`config.mk`:
```
export PLATFORM = ihp-sg13g2
export DESIGN_NAME = sram_d_arbiter
export DESIGN_NICKNAME = d
export VERILOG_FILES = /design/src/rtl/sram_arb_pkg.sv /design/src/rtl/rr_pick.sv /design/src/rtl/sram_d_arbiter.sv
export SDC_FILE = /design/constraint.sdc
export NUM_CORES = 1
export LEC_CHECK = 0
export ABC_AREA = 1
export ABC_CLOCK_PERIOD_IN_PS = 950
export BUFFER_PORTS_ARGS = -buffer_cell sg13g2_buf_2
export CORE_UTILIZATION = 30
export DETAILED_ROUTE_END_ITERATION = 10
export PLACE_DENSITY = 0.83
export SYNTH_ARGS = -nofsm -noshare
export SYNTH_HDL_FRONTEND = slang
export SYNTH_HIERARCHICAL = 1
export SYNTH_SLANG_ARGS = --single-unit
```
`constraint.sdc`:
```
create_clock -name clk_i -period 0.95 [get_ports clk_i]
set_input_delay 0.095 -clock clk_i [delete_from_list [all_inputs] [get_ports clk_i]]
set_output_delay 0.095 -clock clk_i [all_outputs]
set_load 0.05 [all_outputs]
```
`src/rtl/sram_arb_pkg.sv`:
```
// Shared types for the SRAM data-port arbiter: OBI request/response bundles and the master-count ceiling.
package sram_arb_pkg;

  localparam int NUM_REQ_MAX = 8;

  typedef struct packed {
    logic [31:0] addr;
    logic        we;
    logic [3:0]  be;
    logic [31:0] wdata;
  } obi_req_t;

  typedef struct packed {
    logic        rvalid;
    logic [31:0] rdata;
    logic        err;
  } obi_rsp_t;

endpackage

```
`src/rtl/rr_pick.sv`:
```
// Round-robin pick: first set bit of req_i scanning from ptr_i upward with wrap; purely combinational.
// Zero latency, no state, no backpressure; outputs are all-zero when nothing requests.
module rr_pick #(
  parameter int N     = 2,
  parameter int IDX_W = $clog2(N)
) (
  input  logic [N-1:0]     req_i,
  input  logic [IDX_W-1:0] ptr_i,
  output logic [N-1:0]     win_oh_o,
  output logic [IDX_W-1:0] win_idx_o,
  output logic             win_vld_o
);

  int               w_pos;
  logic [IDX_W-1:0] w_idx;

  always_comb begin
    win_oh_o  = '0;
    win_idx_o = '0;
    win_vld_o = 1'b0;
    w_pos     = 0;
    w_idx     = '0;
    for (int i = 0; i < N; i++) begin
      w_pos = int'(ptr_i) + i;
      if (w_pos >= N) w_pos = w_pos - N;
      w_idx = IDX_W'(w_pos);
      if (!win_vld_o && req_i[w_idx]) begin
        win_vld_o        = 1'b1;
        win_oh_o[w_idx]  = 1'b1;
        win_idx_o        = w_idx;
      end
    end
  end

endmodule

```
`src/rtl/sram_d_arbiter.sv`:
```
// Round-robin share of the SRAM data OBI port among NUM_REQ masters; response 1 cycle after transfer, routed to owner.
// Backpressure: s_gnt_i low stalls every master (no gnt, pointer held). SRAM_ARB_PERF_EN adds grant/conflict counters.
module sram_d_arbiter
  import sram_arb_pkg::*;
#(
  parameter int NUM_REQ = 2,
  parameter int IDX_W   = $clog2(NUM_REQ),
  parameter int CNT_W   = 32
) (
  input  logic                     clk_i,
  input  logic                     rst_ni,
  input  logic [NUM_REQ-1:0]       m_req_i,
  output logic [NUM_REQ-1:0]       m_gnt_o,
  input  logic [NUM_REQ*32-1:0]    m_addr_i,
  input  logic [NUM_REQ-1:0]       m_we_i,
  input  logic [NUM_REQ*4-1:0]     m_be_i,
  input  logic [NUM_REQ*32-1:0]    m_wdata_i,
  output logic [NUM_REQ-1:0]       m_rvalid_o,
  output logic [NUM_REQ*32-1:0]    m_rdata_o,
  output logic [NUM_REQ-1:0]       m_err_o,
  output logic                     s_req_o,
  input  logic                     s_gnt_i,
  output logic [31:0]              s_addr_o,
  output logic                     s_we_o,
  output logic [3:0]               s_be_o,
  output logic [31:0]              s_wdata_o,
  input  logic                     s_rvalid_i,
  input  logic [31:0]              s_rdata_i,
  input  logic                     s_illegal_i,
  output logic [NUM_REQ*CNT_W-1:0] perf_grant_o,
  output logic [CNT_W-1:0]         perf_conflict_o
);

  obi_req_t         w_mreq [NUM_REQ];
  obi_req_t         w_sel;
  obi_rsp_t         w_rsp;
  logic [NUM_REQ-1:0] w_win_oh;
  logic [IDX_W-1:0] w_win_idx;
  logic             w_win_vld;
  logic             w_xfer;
  logic [IDX_W-1:0] w_rr_nxt;

  logic [IDX_W-1:0] r_rr;
  logic [IDX_W-1:0] r_owner;
  logic             r_owner_vld;
  logic             r_err;

  for (genvar k = 0; k < NUM_REQ; k++) begin : g_unpack
    assign w_mreq[k] = '{addr:  m_addr_i[k*32 +: 32],
                         we:    m_we_i[k],
                         be:    m_be_i[k*4 +: 4],
                         wdata: m_wdata_i[k*32 +: 32]};
  end

  rr_pick #(
    .N     (NUM_REQ),
    .IDX_W (IDX_W)
  ) u_pick (
    .req_i     (m_req_i),
    .ptr_i     (r_rr),
    .win_oh_o  (w_win_oh),
    .win_idx_o (w_win_idx),
    .win_vld_o (w_win_vld)
  );

  // One-hot select keeps the slave fields at zero when nobody requests.
  always_comb begin
    w_sel = '0;
    for (int k = 0; k < NUM_REQ; k++) begin
      if (w_win_oh[k]) w_sel = w_mreq[k];
    end
  end

  assign s_req_o   = w_win_vld;
  assign s_addr_o  = w_sel.addr;
  assign s_we_o    = w_sel.we;
  assign s_be_o    = w_sel.be;
  assign s_wdata_o = w_sel.wdata;
  assign m_gnt_o   = w_win_oh & {NUM_REQ{s_gnt_i}};

  assign w_xfer   = s_req_o & s_gnt_i;
  assign w_rr_nxt = (w_win_idx == IDX_W'(NUM_REQ - 1)) ? '0 : w_win_idx + IDX_W'(1);

  always_ff @(posedge clk_i or negedge rst_ni) begin
    if (!rst_ni) begin
      r_rr        <= '0;
      r_owner     <= '0;
      r_owner_vld <= 1'b0;
      r_err       <= 1'b0;
    end else if (w_xfer) begin
      r_rr        <= w_rr_nxt;
      r_owner     <= w_win_idx;
      r_owner_vld <= 1'b1;
      r_err       <= s_illegal_i;
    end else begin
      r_owner_vld <= 1'b0;
    end
  end

  assign w_rsp = '{rvalid: s_rvalid_i & r_owner_vld, rdata: s_rdata_i, err: r_err};

  for (genvar k = 0; k < NUM_REQ; k++) begin : g_rsp
    assign m_rvalid_o[k]         = w_rsp.rvalid & (r_owner == IDX_W'(k));
    assign m_err_o[k]            = m_rvalid_o[k] & w_rsp.err;
    assign m_rdata_o[k*32 +: 32] = w_rsp.rdata;
  end

`ifdef SRAM_ARB_PERF_EN
  logic             w_conflict;
  logic [CNT_W-1:0] r_perf_conflict;

  // x & (x-1) is non-zero exactly when two or more bits are set.
  assign w_conflict = |(m_req_i & (m_req_i - NUM_REQ'(1)));

  always_ff @(posedge clk_i or negedge rst_ni) begin
    if (!rst_ni) begin
      r_perf_conflict <= '0;
    end else if (w_conflict && (r_perf_conflict != '1)) begin
      r_perf_conflict <= r_perf_conflict + CNT_W'(1);
    end
  end
  assign perf_conflict_o = r_perf_conflict;

  for (genvar k = 0; k < NUM_REQ; k++) begin : g_perf_grant
    logic [CNT_W-1:0] r_cnt;
    always_ff @(posedge clk_i or negedge rst_ni) begin
      if (!rst_ni) begin
        r_cnt <= '0;
      end else if (w_xfer && w_win_oh[k] && (r_cnt != '1)) begin
        r_cnt <= r_cnt + CNT_W'(1);
      end
    end
    assign perf_grant_o[k*CNT_W +: CNT_W] = r_cnt;
  end
`else
  assign perf_grant_o    = '0;
  assign perf_conflict_o = '0;
`endif

endmodule

```
# ---- After elaboration in Yosys (flattened, before gate mapping)
# Cells that the tools add are included.
dict set report totals {
  output_inout_bits 236
  word_cells 47
  register_bits 4
}
dict set report op_classes {
  muxes 20
  add_sub_neg 4
  bitwise 9
  n_reduce_logical 4
  magnitude_cmp 6
}
# operator count
set op_table {}
lappend op_table {{$mux 69} 2}
lappend op_table {{$mux 1} 14}
lappend op_table {{$and 1x1->1} 6}
lappend op_table {{$lt 1x2->1 const B} 2}
lappend op_table {{$mux 2} 2}
lappend op_table {{$logic_and 1x1->1} 3}
lappend op_table {{$add 1x1->2 const B} 1}
lappend op_table {{$and 2x2->2} 1}
lappend op_table {{$demux 1 s1} 2}
lappend op_table {{$ge 1x1->1 const B} 2}
lappend op_table {{$ge 1x2->1 const B} 1}
lappend op_table {{$ge 2x2->1 const B} 1}
lappend op_table {{$or 2x2->2} 1}
lappend op_table {{$sub 1x1->1 const B} 2}
lappend op_table {{$add 1x1->1 const B} 1}
lappend op_table {{$logic_not 1->1} 1}
lappend op_table {{$not 1->1} 1}

# ---- Logic depth before layout (Yosys ltp)
# Gate-level depths: netlist of the first run.
dict set report depth {
  word_depth 11
  mapped_depth 10
  mapped_depth_nobuf 6
}

# ---- Hierarchy
# The synthesis of the first run kept the hierarchy.
# mod instances area_per_inst_um2 cells_each seq_area_each_um2
set by_module_without_submodules {}
lappend by_module_without_submodules {sram_d_arbiter 1 3512.7 419 196.0}
lappend by_module_without_submodules {rr_pick 1 74.4 7 0.0}

# ---- Worst setup path before layout of the first run
# Ideal clock, no wire load.
dict set report synth_path {
  kind {reg2out}
  from {register r_rr}
  to {output port s_addr_o[23]}
  n_path_buf 4
  required_ps 855
  stages_incl_launch_ff 10
  arrival_time_ps 902
  path_slack_ps -47
  path_cell_list {dfrbpq_1 > nand2_2 > nand2_2 > buf_1 > buf_8 > inv_8 > buf_16 > buf_16 > nand3_1 > nand2_1}
}
# element line_no
set synth_lines {}
lappend synth_lines {{start: declaration} sram_d_arbiter.sv:43} ;# logic [IDX_W-1:0] r_rr;
lappend synth_lines {{start signal: assignment} sram_d_arbiter.sv:91} ;# r_rr <= w_rr_nxt;
lappend synth_lines {{$add 1x1->2 (tied with other cells)} rr_pick.sv:24} ;# w_pos = int'(ptr_i) + i;
lappend synth_lines {{$ge 2x2->1 (tied with other cells)} rr_pick.sv:25} ;# if (w_pos >= N) w_pos = w_pos - N;
lappend synth_lines {{$mux 1 (tied with other cells)} rr_pick.sv:25}
lappend synth_lines {{$lt 1x2->1 (implied by the code) (tied with other cells)} rr_pick.sv:29} ;# win_oh_o[w_idx] = 1'b1;
lappend synth_lines {{$logic_and 1x1->1 (implied by the code) or $mux 1 (tied branches)} rr_pick.sv:29}
lappend synth_lines {{$mux 1 (implied by the code) or $demux 1 s1 (tied branches)} rr_pick.sv:29}
lappend synth_lines {{$demux 1 s1 or $mux 2 (tied branches)} {rr_pick.sv:29, rr_pick.sv:27}}
lappend synth_lines {{$or 2x2->2 (no source line)} -}
lappend synth_lines {{$mux 2 *} rr_pick.sv:27} ;# if (!win_vld_o && req_i[w_idx]) begin
lappend synth_lines {{via w_win_oh[1]} sram_d_arbiter.sv:37} ;# logic [NUM_REQ-1:0] w_win_oh;
lappend synth_lines {{$mux 69 *} sram_d_arbiter.sv:70} ;# if (w_win_oh[k]) w_sel = w_mreq[k];
lappend synth_lines {{end: declaration} sram_d_arbiter.sv:23} ;# output logic [31:0] s_addr_o,
# The timed path passes the listed nets; every way through them passes the cells marked *. The select of a mux whose other input is x is not followed.

# ---- Worst setup path in the final report of the first run
dict set report layout_path {
  from {register r_rr}
  to {output port s_wdata_o[26]}
}
dict set report layout_between {
  elab_chain_len 11
}
# element line_no
set layout_lines {}
lappend layout_lines {{$add 1x1->2 (tied with other cells)} rr_pick.sv:24}
lappend layout_lines {{$ge 2x2->1 (tied with other cells)} rr_pick.sv:25}
lappend layout_lines {{$mux 1 (tied with other cells)} rr_pick.sv:25}
lappend layout_lines {{$lt 1x2->1 (implied by the code) (tied with other cells)} rr_pick.sv:29}
lappend layout_lines {{$logic_and 1x1->1 (implied by the code) or $mux 1 (tied branches)} rr_pick.sv:29}
lappend layout_lines {{$mux 1 (implied by the code) or $demux 1 s1 (tied branches)} rr_pick.sv:29}
lappend layout_lines {{$demux 1 s1 or $mux 2 (tied branches)} {rr_pick.sv:29, rr_pick.sv:27}}
lappend layout_lines {{$or 2x2->2 (no source line)} -}
lappend layout_lines {{$mux 2 *} rr_pick.sv:27}
lappend layout_lines {{via w_win_oh[0]} sram_d_arbiter.sv:37}
lappend layout_lines {{$mux 69 * (2 in series)} sram_d_arbiter.sv:70}
lappend layout_lines {{end: declaration} sram_d_arbiter.sv:26} ;# output logic [31:0] s_wdata_o,
# Marked as above.

==> results of run 1 <==
==> per-layer routing <==
| metal | track usage [%] | vias up | routed length, um |
|---|---|---|---|
| Metal2 | 30.3 | 1475 | 10600 |
| Metal4 | 0.635 | 0 | 1080 |
| Metal5 | 0 | - | 0 |
| Metal3 | 16.2 | 189 | 7800 |
| Metal1 | - | 1452 | - |
==> power groups by stage <==
stage	logic, mW	registers [mW]	clock network, mW
finish	3.05	0.262	0.169
floorplan	1.75	0.260	0
global placement	2.03	0.261	0
CTS	2.73	0.261	0.167
detailed placement	2.07	0.262	0
global route	3.17	0.263	0.185
==> tightest hold or removal path, stage by stage <==
cell and delay [ps]:
buf_2 60, nand3_1 40, nand2_1 50
==> timing repair <==
item                       CTS  global route
resized for setup          217            61
pin swaps                   39            30
setup endpoints to repair   73            72
setup buffers                4             5
gates cloned                 0             0
==> worst paths after layout <==
kind	start	endpoint	slack (ps)	cells past startpoint
min in group asynchronous	rst_ni	r_owner_vld	140	1
max	r_rr	s_wdata_o[26]	-180	7
max in group asynchronous	rst_ni	r_rr	790	1
max reg2reg	r_rr	r_rr	-10	9
min	s_illegal_i	r_err	130	3
min reg2reg	r_err	r_err	310	2
==> sequential cells by signal, indices dropped and copies added, names as in the netlist <==
signal and flops:
r_err 1, r_owner 1, r_owner_vld 1, r_rr 1
==> metrics by stage <==
step	hold slack (ps)	TNS [ps]	instances	area (um2)	total power [mW]
floorplan	192	0	521	4310	2.01
global placement	190	-605	603	5440	2.29
detailed placement	190	-4740	605	5450	2.33
CTS	124	-8270	611	6960	3.16
global route	116	-13270	616	7480	3.62
finish	128	-8760	616	7480	3.48
==> placed cells by master (no fill, tap or decap) <==
cell / count
nand2b_1: 1
a21oi_2: 1
inv_4: 1
buf_16: 17
nand2_2: 92
inv_1: 4
buf_2: 154
inv_8: 1
buf_4: 15
nand3_1: 72
nor2_1: 2
buf_1: 12
nand2_1: 59
inv_2: 2
dfrbpq_2: 1
tielo: 96
dfrbpq_1: 3
nor3_1: 2
buf_8: 81
==> logic make-up after synthesis <==
logic type             Yosys count  share of synthesized area (%)
other                            1                          0.202
buffers and inverters          192                           43.7
flip-flops                       4                           5.46
AO/OA/AOI/OAI                    1                          0.405
AND/OR/NAND/NOR                228                           50.2
==> final cells by class <==
cell class | instances | area, um2 | area share (%)
timing repair buffer | 276 | 4340 | 58.0
multi-input combinational | 229 | 2140 | 28.6
tie | 96 | 697 | 9.31
sequential | 4 | 198 | 2.64
inverter | 8 | 65.3 | 0.873
clock buffer | 3 | 43.5 | 0.582
==> results.sh, run 1 <==
export IMPL_cp_top_family="buffers and inverters"
export IMPL_dominantRegCellSynth="dfrbpq_1"
export IMPL_grt_start_max_net_pins=9
export IMPL_yosysMostFrequentCell="buf_1"
export IMPL_finalSetupViolCount=71
export IMPL_die_height_um=144
export IMPL_num_tap_cells=0
export IMPL_relSlewSlack_pct=94.8
export IMPL_slowest_stage="dfrbpq_2"
export IMPL_switching_share_pct=50.6
export IMPL_detail_route_first_pass_iterations=4
export IMPL_die_width_um=144
export IMPL_utilization_pct=64.9
export IMPL_netlist_top_cells_count="161 x buf_1, 148 x nand2_1, 72 x nand3_1"
export IMPL_violations_in_the_final_reports="negative setup slack"
export IMPL_timing_hold_worst_class="in -> reg"
export IMPL_num_nets_final=795
export IMPL_insertion_delay_ps=160
export IMPL_synth_largest_area_cell="buf_1"
export IMPL_seq_area_frac_synth_pct=5.46
export IMPL_post_route_cells_drive_above_1_share_pct=59.3
export IMPL_tritoncts_clock_tree="done"
export IMPL_cts_hold_fix_buffers=0
export IMPL_rows=28
export IMPL_drt_wirelength_per_cell_um=31.7
export IMPL_netlist_cell_type_count=17
export IMPL_cp_end_kind="output pin"
export IMPL_clock_power_share_pct=4.8
export IMPL_remaining_drc_errors=0
export IMPL_timing_final_crit_share_pct=119
export IMPL_dpl_worst_slack_ps=-341
export IMPL_synth_area_per_cell_um2=8.42
export IMPL_io_buffers=220
export IMPL_power_share_sequential_pct=7.5
export IMPL_clock_tree_htree_level_count=1
export IMPL_rsz0062_at_grt="true"
export IMPL_fillerInstances=557
export IMPL_design_portCount=413
export IMPL_irDropWorstVdd_mv=7.64
export IMPL_grt_total_usage_pct=11.3
export IMPL_cts_inserted_buffers=3
export IMPL_antenna_violating_nets_post_route=0
export IMPL_worst_slack_ps=-179
export IMPL_worst_path_most_repeated_cell="buf_8"
export IMPL_ys_seq_elements=4
export IMPL_place_detailed_hpwl_mm=14.4
export IMPL_netlist_area_mm2=0.00359
export IMPL_number_of_global_route_vias_before_repair=3031
export IMPL_fp_dieArea_mm2=0.0208
export IMPL_cts_sinks=4
export IMPL_cp_buffers_inverters=4
export IMPL_cap_viol_max_count=0
export IMPL_cellLeakagePower_nw=365
export IMPL_cts_root_buffer_cell="buf_4"
export IMPL_initial_core_util_pct=31.1
export IMPL_path_max_fanout=8
export IMPL_outcome="complete, but fails checks"
export IMPL_power_share_combinational_pct=87.6
export IMPL_ys_warnings_count=4
export IMPL_cell_internal_power_mw=1.72
export IMPL_final_max_slew_viol_count=0
export IMPL_worst_endpoint_required_ps=850
export IMPL_crit_path_start_kind="register"
export IMPL_area_delta_synth_final_pct=109
export IMPL_vias_per_cell=5.06
export IMPL_detail_route_wirelength_mm=19.5
export IMPL_num_vias=3116
export IMPL_drt_first_iter_violations=230
export IMPL_core_area_mm2=0.0115
export IMPL_fin_worst_skew_ps=0.0119
export IMPL_clock_tree_buffer_depth=2
export IMPL_tightestPinTransition_ps=131
export IMPL_p_sw_mw=1.76
export IMPL_grt_first_pass_wirelength_mm=26.2
export IMPL_gp_congestion=0.631
export IMPL_netlist_area_leader_share_pct=32.6
export IMPL_fanout_violations=0
export IMPL_critical_setup_path_class="reg -> out"
export IMPL_power_density_mw_per_mm2=466
export IMPL_synthesized_netlist_cell_count=426
export IMPL_n_antenna_cell=0
export IMPL_crit_path_largest_cell_delay_ps=190
export IMPL_worstPathArrival_ps=1030
export IMPL_finalCriticalPeriod_ps=1130
export IMPL_grt_antenna_before_repair=0
export IMPL_ys_top_cells_by_area="buf_1 33%, nand2_1 30%, nand3_1 18%, dfrbpq_1 5.5%, buf_2 3.5%"
export IMPL_timing_hold_violations_final=0
export IMPL_crit_chain="a21oi_2 -> buf_8 -> buf_16 -> buf_2 -> nand3_1 -> nand2_2 -> buf_8"
export IMPL_gr_total_overflow=0
export IMPL_clkTransAtPathRegs_ps=30
export IMPL_clock_fmax_ghz=0.886
(Power assumes the default switching activity.)
==> run 2, diff against run 1 <==
--- a/config.mk
+++ b/config.mk
@@ -8,6 +8,7 @@
 export ABC_AREA = 1
 export ABC_CLOCK_PERIOD_IN_PS = 950
 export BUFFER_PORTS_ARGS = -buffer_cell sg13g2_buf_2
+export CORE_MARGIN = 35
 export CORE_UTILIZATION = 30
 export DETAILED_ROUTE_END_ITERATION = 10
 export PLACE_DENSITY = 0.83
==> constraint.sdc (replaced) <==
create_clock -name clk_i -period 0.95 [get_ports clk_i]
set_input_delay 0.19 -clock clk_i [delete_from_list [all_inputs] [get_ports clk_i]]
set_output_delay 0.19 -clock clk_i [all_outputs]
set_load 0.05 [all_outputs]
==> run 2 against run 1 <==
  * The run still ends with negative setup slack unresolved
  * Maximum frequency is 10% lower
  * Global-route usage is 1.8 points lower
  * Cell area is 1.0% higher
  * Critical path type unchanged
  * Highest routed layer unchanged
==> results.sh, run 2 (synthesized netlist as in run 1, its figures left out) <==
export IMPL_totalPowerFinal_mw=3.58
export IMPL_irDropWorstVdd_mv=4.96
export IMPL_fin_worst_skew_ps=0.883
export IMPL_timing_rr_start="r_rr"
export IMPL_grt_total_usage_pct=9.52
export IMPL_drt_first_iter_violations=313
export IMPL_worst_endpoint_required_ps=760
export IMPL_worst_slack_ps=-309
export IMPL_timing_hold_violations_final=0
export IMPL_grt_antenna_before_repair=0
export IMPL_fillerInstances=537
export IMPL_rsz0062_at_grt="true"
export IMPL_num_tap_cells=0
export IMPL_dpl_cell_area_mm2=0.00574
export IMPL_io_buffers=220
export IMPL_cts_root_buffer_cell="buf_4"
export IMPL_tritoncts_clock_tree="done"
export IMPL_slack_of_the_worst_reg_to_reg_path_ps=0
export IMPL_detail_route_first_pass_iterations=4
export IMPL_ff2ff_path_depth=9
export IMPL_area_delta_synth_final_pct=111
export IMPL_cp_startpoint="r_rr"
export IMPL_finalSetupViolCount=71
export IMPL_clock_fmax_ghz=0.794
export IMPL_initial_core_util_pct=31.1
export IMPL_fanout_violations=0
export IMPL_drt_wirelength_per_cell_um=41.8
export IMPL_clkTransAtPathRegs_ps=30
export IMPL_path_max_fanout=8
export IMPL_vias_per_cell=5.15
export IMPL_detail_route_wirelength_mm=26.0
export IMPL_gp_congestion=0.646
export IMPL_die_height_um=179
export IMPL_number_of_global_route_vias_before_repair=3005
export IMPL_fp_dieArea_mm2=0.0322
export IMPL_antenna_violating_nets_post_route=0
export IMPL_cts_hold_fix_buffers=0
export IMPL_timing_final_crit_share_pct=133
export IMPL_cap_viol_max_count=0
export IMPL_die_width_um=179
export IMPL_critical_setup_path_class="reg -> out"
export IMPL_gr_total_overflow=0
export IMPL_cts_inserted_buffers=3
export IMPL_fin_area_mm2=0.00756
export IMPL_n_antenna_cell=0
export IMPL_most_common_layout_cells="155 x buf_2, 96 x nand2_2, 96 x tielo"
export IMPL_grt_start_max_net_pins=9
export IMPL_cts_sinks=4
export IMPL_design_portCount=413
export IMPL_place_detailed_hpwl_mm=20.6
export IMPL_mostFrequentLayoutCell="buf_2"
export IMPL_power_density_mw_per_mm2=474
export IMPL_timing_hold_worst_class="in -> reg"
export IMPL_num_nets_final=800
export IMPL_core_area_mm2=0.0115
export IMPL_violations_in_the_final_reports="negative setup slack"
export IMPL_grt_first_pass_wirelength_mm=31.0
export IMPL_worstPathArrival_ps=1070
export IMPL_rows=28
export IMPL_num_vias=3201
export IMPL_relSlewSlack_pct=93.7
export IMPL_cp_end_kind="output pin"
export IMPL_outcome="complete, but fails checks"
export IMPL_dpl_worst_slack_ps=-292
export IMPL_crit_path_start_kind="register"
export IMPL_final_max_slew_viol_count=0
export IMPL_clock_tree_buffer_depth=2
export IMPL_finalCriticalPeriod_ps=1260
export IMPL_cellLeakagePower_nw=365
export IMPL_dp_cells=605
export IMPL_tightestPinTransition_ps=159
export IMPL_instances_no_fill=622
export IMPL_remaining_drc_errors=0
export IMPL_crit_reg2reg_capture="r_rr"
export IMPL_clock_tree_htree_level_count=1
export IMPL_insertion_delay_ps=160
export IMPL_crit_end="s_wdata_o[20]"
export IMPL_post_route_cells_drive_above_1_share_pct=60.8
-- run 2: cell types whose count changed in the layout (fill, tap and decap cells not counted), moves of 2 or more --
cell | before | now
nand2_1 | 59 | 55
nor3_1 | 2 | 0
nor3_2 | 0 | 2
buf_4 | 15 | 11
buf_8 | 81 | 94
nand2_2 | 92 | 96
buf_16 | 17 | 12
-- run 2: area by class of cell --
cell class	count	area, um2	share of cell area (%)
multi-input combinational	229	2170	28.7
sequential	4	200	2.64
timing repair buffer	281	4370	57.8
clock buffer	4	50.8	0.672
inverter	8	74.4	0.984
tie	96	697	9.22
-- run 2: critical path: stages, from the launching register on --
cell	delay, ps
dfrbpq_2	200
a21oi_2	140
buf_8	130
buf_8	90
nand3_1	160
nand2_2	90
buf_8	100
-- run 2: layer usage --
| layer | vias to the layer above | global-route usage (%) | wire length [um] |
|---|---|---|---|
| Metal5 | - | 0 | 0 |
| Metal2 | 1550 | 25.0 | 14400 |
| Metal3 | 180 | 13.9 | 10700 |
| Metal4 | 0 | 0.389 | 925 |
| Metal1 | 1471 | - | - |
-- run 2: per-stage QoR --
stage / TNS [ps] / hold WS, ps / utilization (%)
2_1_floorplan: -797 / 265 / -
3_3_place_gp: -15680 / 307 / 49.8
3_5_place_dp: -16530 / 297 / 49.8
4_1_cts: -18120 / 220 / 58.9
5_1_grt: -22930 / 222 / 65.6
6_report: -17440 / 220 / 65.6
-- run 2: worst min-delay path by stage --
stage / endpoint / from / slack (ps) / depth (start not counted)
global route: r_err / s_illegal_i / 220 / 3
CTS: r_err / s_illegal_i / 220 / 3
detailed placement: r_err / r_err / 300 / 2
floorplan: r_err / r_err / 270 / 2
finish: r_err / s_illegal_i / 220 / 3
global placement: r_err / r_err / 310 / 2
-- run 2: power by group --
group          total, mW  switching [mW]  internal (mW)
Combinational       3.14            1.77           1.37
Clock              0.177          0.0508          0.126
Sequential         0.268          0.0140          0.254
Total               3.58            1.83           1.75
-- run 2: timing repair --
action | 4_1_cts | 5_1_grt
cloned | 0 | 0
setup buffers | 4 | 10
pin swaps | 12 | 23
gates resized for setup | 138 | 81
endpoints found under the setup margin | 73 | 77
==> run 3, diff against run 2 <==
--- a/config.mk
+++ b/config.mk
@@ -12,6 +12,7 @@
 export CORE_UTILIZATION = 30
 export DETAILED_ROUTE_END_ITERATION = 10
 export PLACE_DENSITY = 0.83
+export REMOVE_ABC_BUFFERS = 1
 export SYNTH_ARGS = -nofsm -noshare
 export SYNTH_HDL_FRONTEND = slang
 export SYNTH_HIERARCHICAL = 1
==> run 3 against run 2 <==
  * The flow still finishes with violations (negative setup slack)
  * Wire length shrank 0.73%
  * Critical path depth increased by 1
  * First-iteration DRC count decreased by 35%
  * Die area is the same
  * Core utilization decreased by 4.0 points
  * Flip-flop and latch count unchanged
  * Combinational power decreased by 8.0%
  * Via count down 9.3%
  * Non-clock buffer count fell by 9
  * Hold slack gained 16 ps
  * Maximum frequency up 3.6%
  * Power fell by 7.5%
==> results.sh, run 3 (synthesized netlist as in run 1, its figures left out) <==
export IMPL_cp_end_kind="output pin"
export IMPL_cts_sinks=4
export IMPL_path_max_fanout=8
export IMPL_fanout_violations=0
export IMPL_core_area_mm2=0.0115
export IMPL_insertion_delay_ps=150
export IMPL_worst_path_most_repeated_cell="buf_8"
export IMPL_worst_hold_slack_ps=235
export IMPL_power_density_mw_per_mm2=466
export IMPL_clock_tree_buffer_depth=2
export IMPL_cts_root_buffer_cell="buf_4"
export IMPL_grt_first_pass_wirelength_mm=31.6
export IMPL_clock_fmax_ghz=0.823
export IMPL_detail_route_first_pass_iterations=4
export IMPL_crit_path_start_kind="register"
export IMPL_tightestPinTransition_ps=135
export IMPL_most_common_layout_cells="153 x buf_2, 96 x tielo, 90 x buf_8"
export IMPL_grt_start_max_net_pins=9
export IMPL_timing_final_crit_share_pct=128
export IMPL_die_height_um=179
export IMPL_detail_route_wirelength_mm=25.8
export IMPL_instances_no_fill=612
export IMPL_antenna_violating_nets_post_route=0
export IMPL_slowest_stage="dfrbpq_2"
export IMPL_metal3WireLength_mm=11.4
export IMPL_num_vias=2904
export IMPL_grt_antenna_before_repair=0
export IMPL_worst_slack_ps=-265
export IMPL_crit_chain="buf_1 -> a21oi_2 -> buf_8 -> buf_16 -> nand3_1 -> nand2_2 -> buf_8"
export IMPL_fp_dieArea_mm2=0.0322
export IMPL_io_buffers=220
export IMPL_number_of_global_route_vias_before_repair=3015
export IMPL_vias_per_cell=4.75
export IMPL_finalCriticalPeriod_ps=1210
export IMPL_crit_path_largest_cell_delay_ps=190
export IMPL_clock_tree_htree_level_count=1
export IMPL_gp_congestion=0.638
export IMPL_violations_in_the_final_reports="negative setup slack"
export IMPL_place_detailed_hpwl_mm=22.3
export IMPL_cap_viol_max_count=0
export IMPL_post_route_cells_drive_above_1_share_pct=54.4
export IMPL_n_antenna_cell=0
export IMPL_cellLeakagePower_nw=369
export IMPL_timing_hold_violations_final=0
export IMPL_dpl_worst_slack_ps=-214
export IMPL_drt_wirelength_per_cell_um=42.2
export IMPL_cp_buffers_inverters=4
export IMPL_tritoncts_clock_tree="done"
export IMPL_outcome="complete, but fails checks"
export IMPL_irDropWorstVdd_mv=10.2
export IMPL_worstPathArrival_ps=1020
export IMPL_rows=28
export IMPL_remaining_drc_errors=0
export IMPL_dr_wl_metal4_um=304
export IMPL_cts_hold_fix_buffers=0
export IMPL_area_delta_synth_final_pct=98.0
export IMPL_num_nets_final=791
export IMPL_worst_endpoint_required_ps=760
export IMPL_initial_core_util_pct=31.1
export IMPL_design_portCount=413
export IMPL_finalSetupViolCount=71
export IMPL_die_width_um=179
export IMPL_timing_hold_worst_class="in -> async"
export IMPL_relSlewSlack_pct=94.6
export IMPL_final_max_slew_viol_count=0
export IMPL_grt_total_usage_pct=9.94
export IMPL_drt_first_iter_violations=203
export IMPL_fin_worst_skew_ps=0.295
export IMPL_cp_top_family="buffers and inverters"
export IMPL_dp_cells=609
export IMPL_postCtsSetupBuffers=0
export IMPL_rsz0062_at_grt="true"
export IMPL_num_tap_cells=0
export IMPL_critical_setup_path_class="reg -> out"
export IMPL_clkTransAtPathRegs_ps=30
export IMPL_mostFrequentLayoutCell="buf_2"
export IMPL_fillerInstances=628
export IMPL_wirelength_metal2_mm=12.8
export IMPL_cts_inserted_buffers=3
export IMPL_gr_total_overflow=0
-- run 3: cell count changes in the layout (fill, tap and decap cells not counted), sizes merged --
cell	delta
buf	-10
-- run 3: through the flow --
stage | power (mW) | area (um2) | TNS [ps] | utilization [%]
2_1_floorplan | 1.53 | 2770 | -44230 | -
3_3_place_gp | 2.33 | 5460 | -11530 | 47.4
3_5_place_dp | 2.36 | 5460 | -12420 | 47.4
4_1_cts | 3.12 | 6770 | -15170 | 58.7
5_1_grt | 3.45 | 7100 | -19980 | 61.6
6_report | 3.31 | 7100 | -15480 | 61.6
-- run 3: cell type report --
| type | count | area [um2] | area share (%) |
|---|---|---|---|
| Tie cell | 96 | 697 | 9.81 |
| Clock buffer | 3 | 43.5 | 0.613 |
| Inverter | 8 | 63.5 | 0.894 |
| Multi-Input combinational cell | 229 | 2050 | 28.8 |
| Sequential cell | 4 | 198 | 2.78 |
| Timing Repair Buffer | 272 | 4050 | 57.1 |
-- run 3: final timing paths --
kind / endpoint / slack [ps] / start / cells past startpoint
min reg2reg: r_err / 300 / r_err / 2
max in group asynchronous: r_rr / 690 / rst_ni / 1
min in group clk_i: r_err / 240 / s_illegal_i / 3
min: r_owner / 240 / rst_ni / 1
max reg2reg: r_owner / 110 / r_rr / 6
max: s_addr_o[16] / -260 / r_rr / 7
-- run 3: power breakdown --
part / switching [mW] / total [mW] / internal (mW)
Combinational: 1.67 / 2.89 / 1.23
Clock: 0.0430 / 0.158 / 0.114
Sequential: 0.0106 / 0.263 / 0.252
Total: 1.72 / 3.31 / 1.59
-- run 3: worst register-to-register path: cells and delay by family (launching register included) --
family	cells	stage delay, ps
buffers and inverters	2	230
flip-flops	1	200
AND/OR/NAND/NOR	4	290
-- run 3: what timing repair did --
item                                    4_1_cts  5_1_grt
endpoints found under the setup margin       71       73
pin swaps                                    22       22
resized for setup                           178       57
-- run 3: per-layer routing --
metal	up-vias	global-route usage, %	share of wire [%]
Metal1	1446	-	-
Metal3	76	16.2	44
Metal2	1357	21.7	50
Metal4	25	0.111	1.2
Metal5	-	2.09	5.2
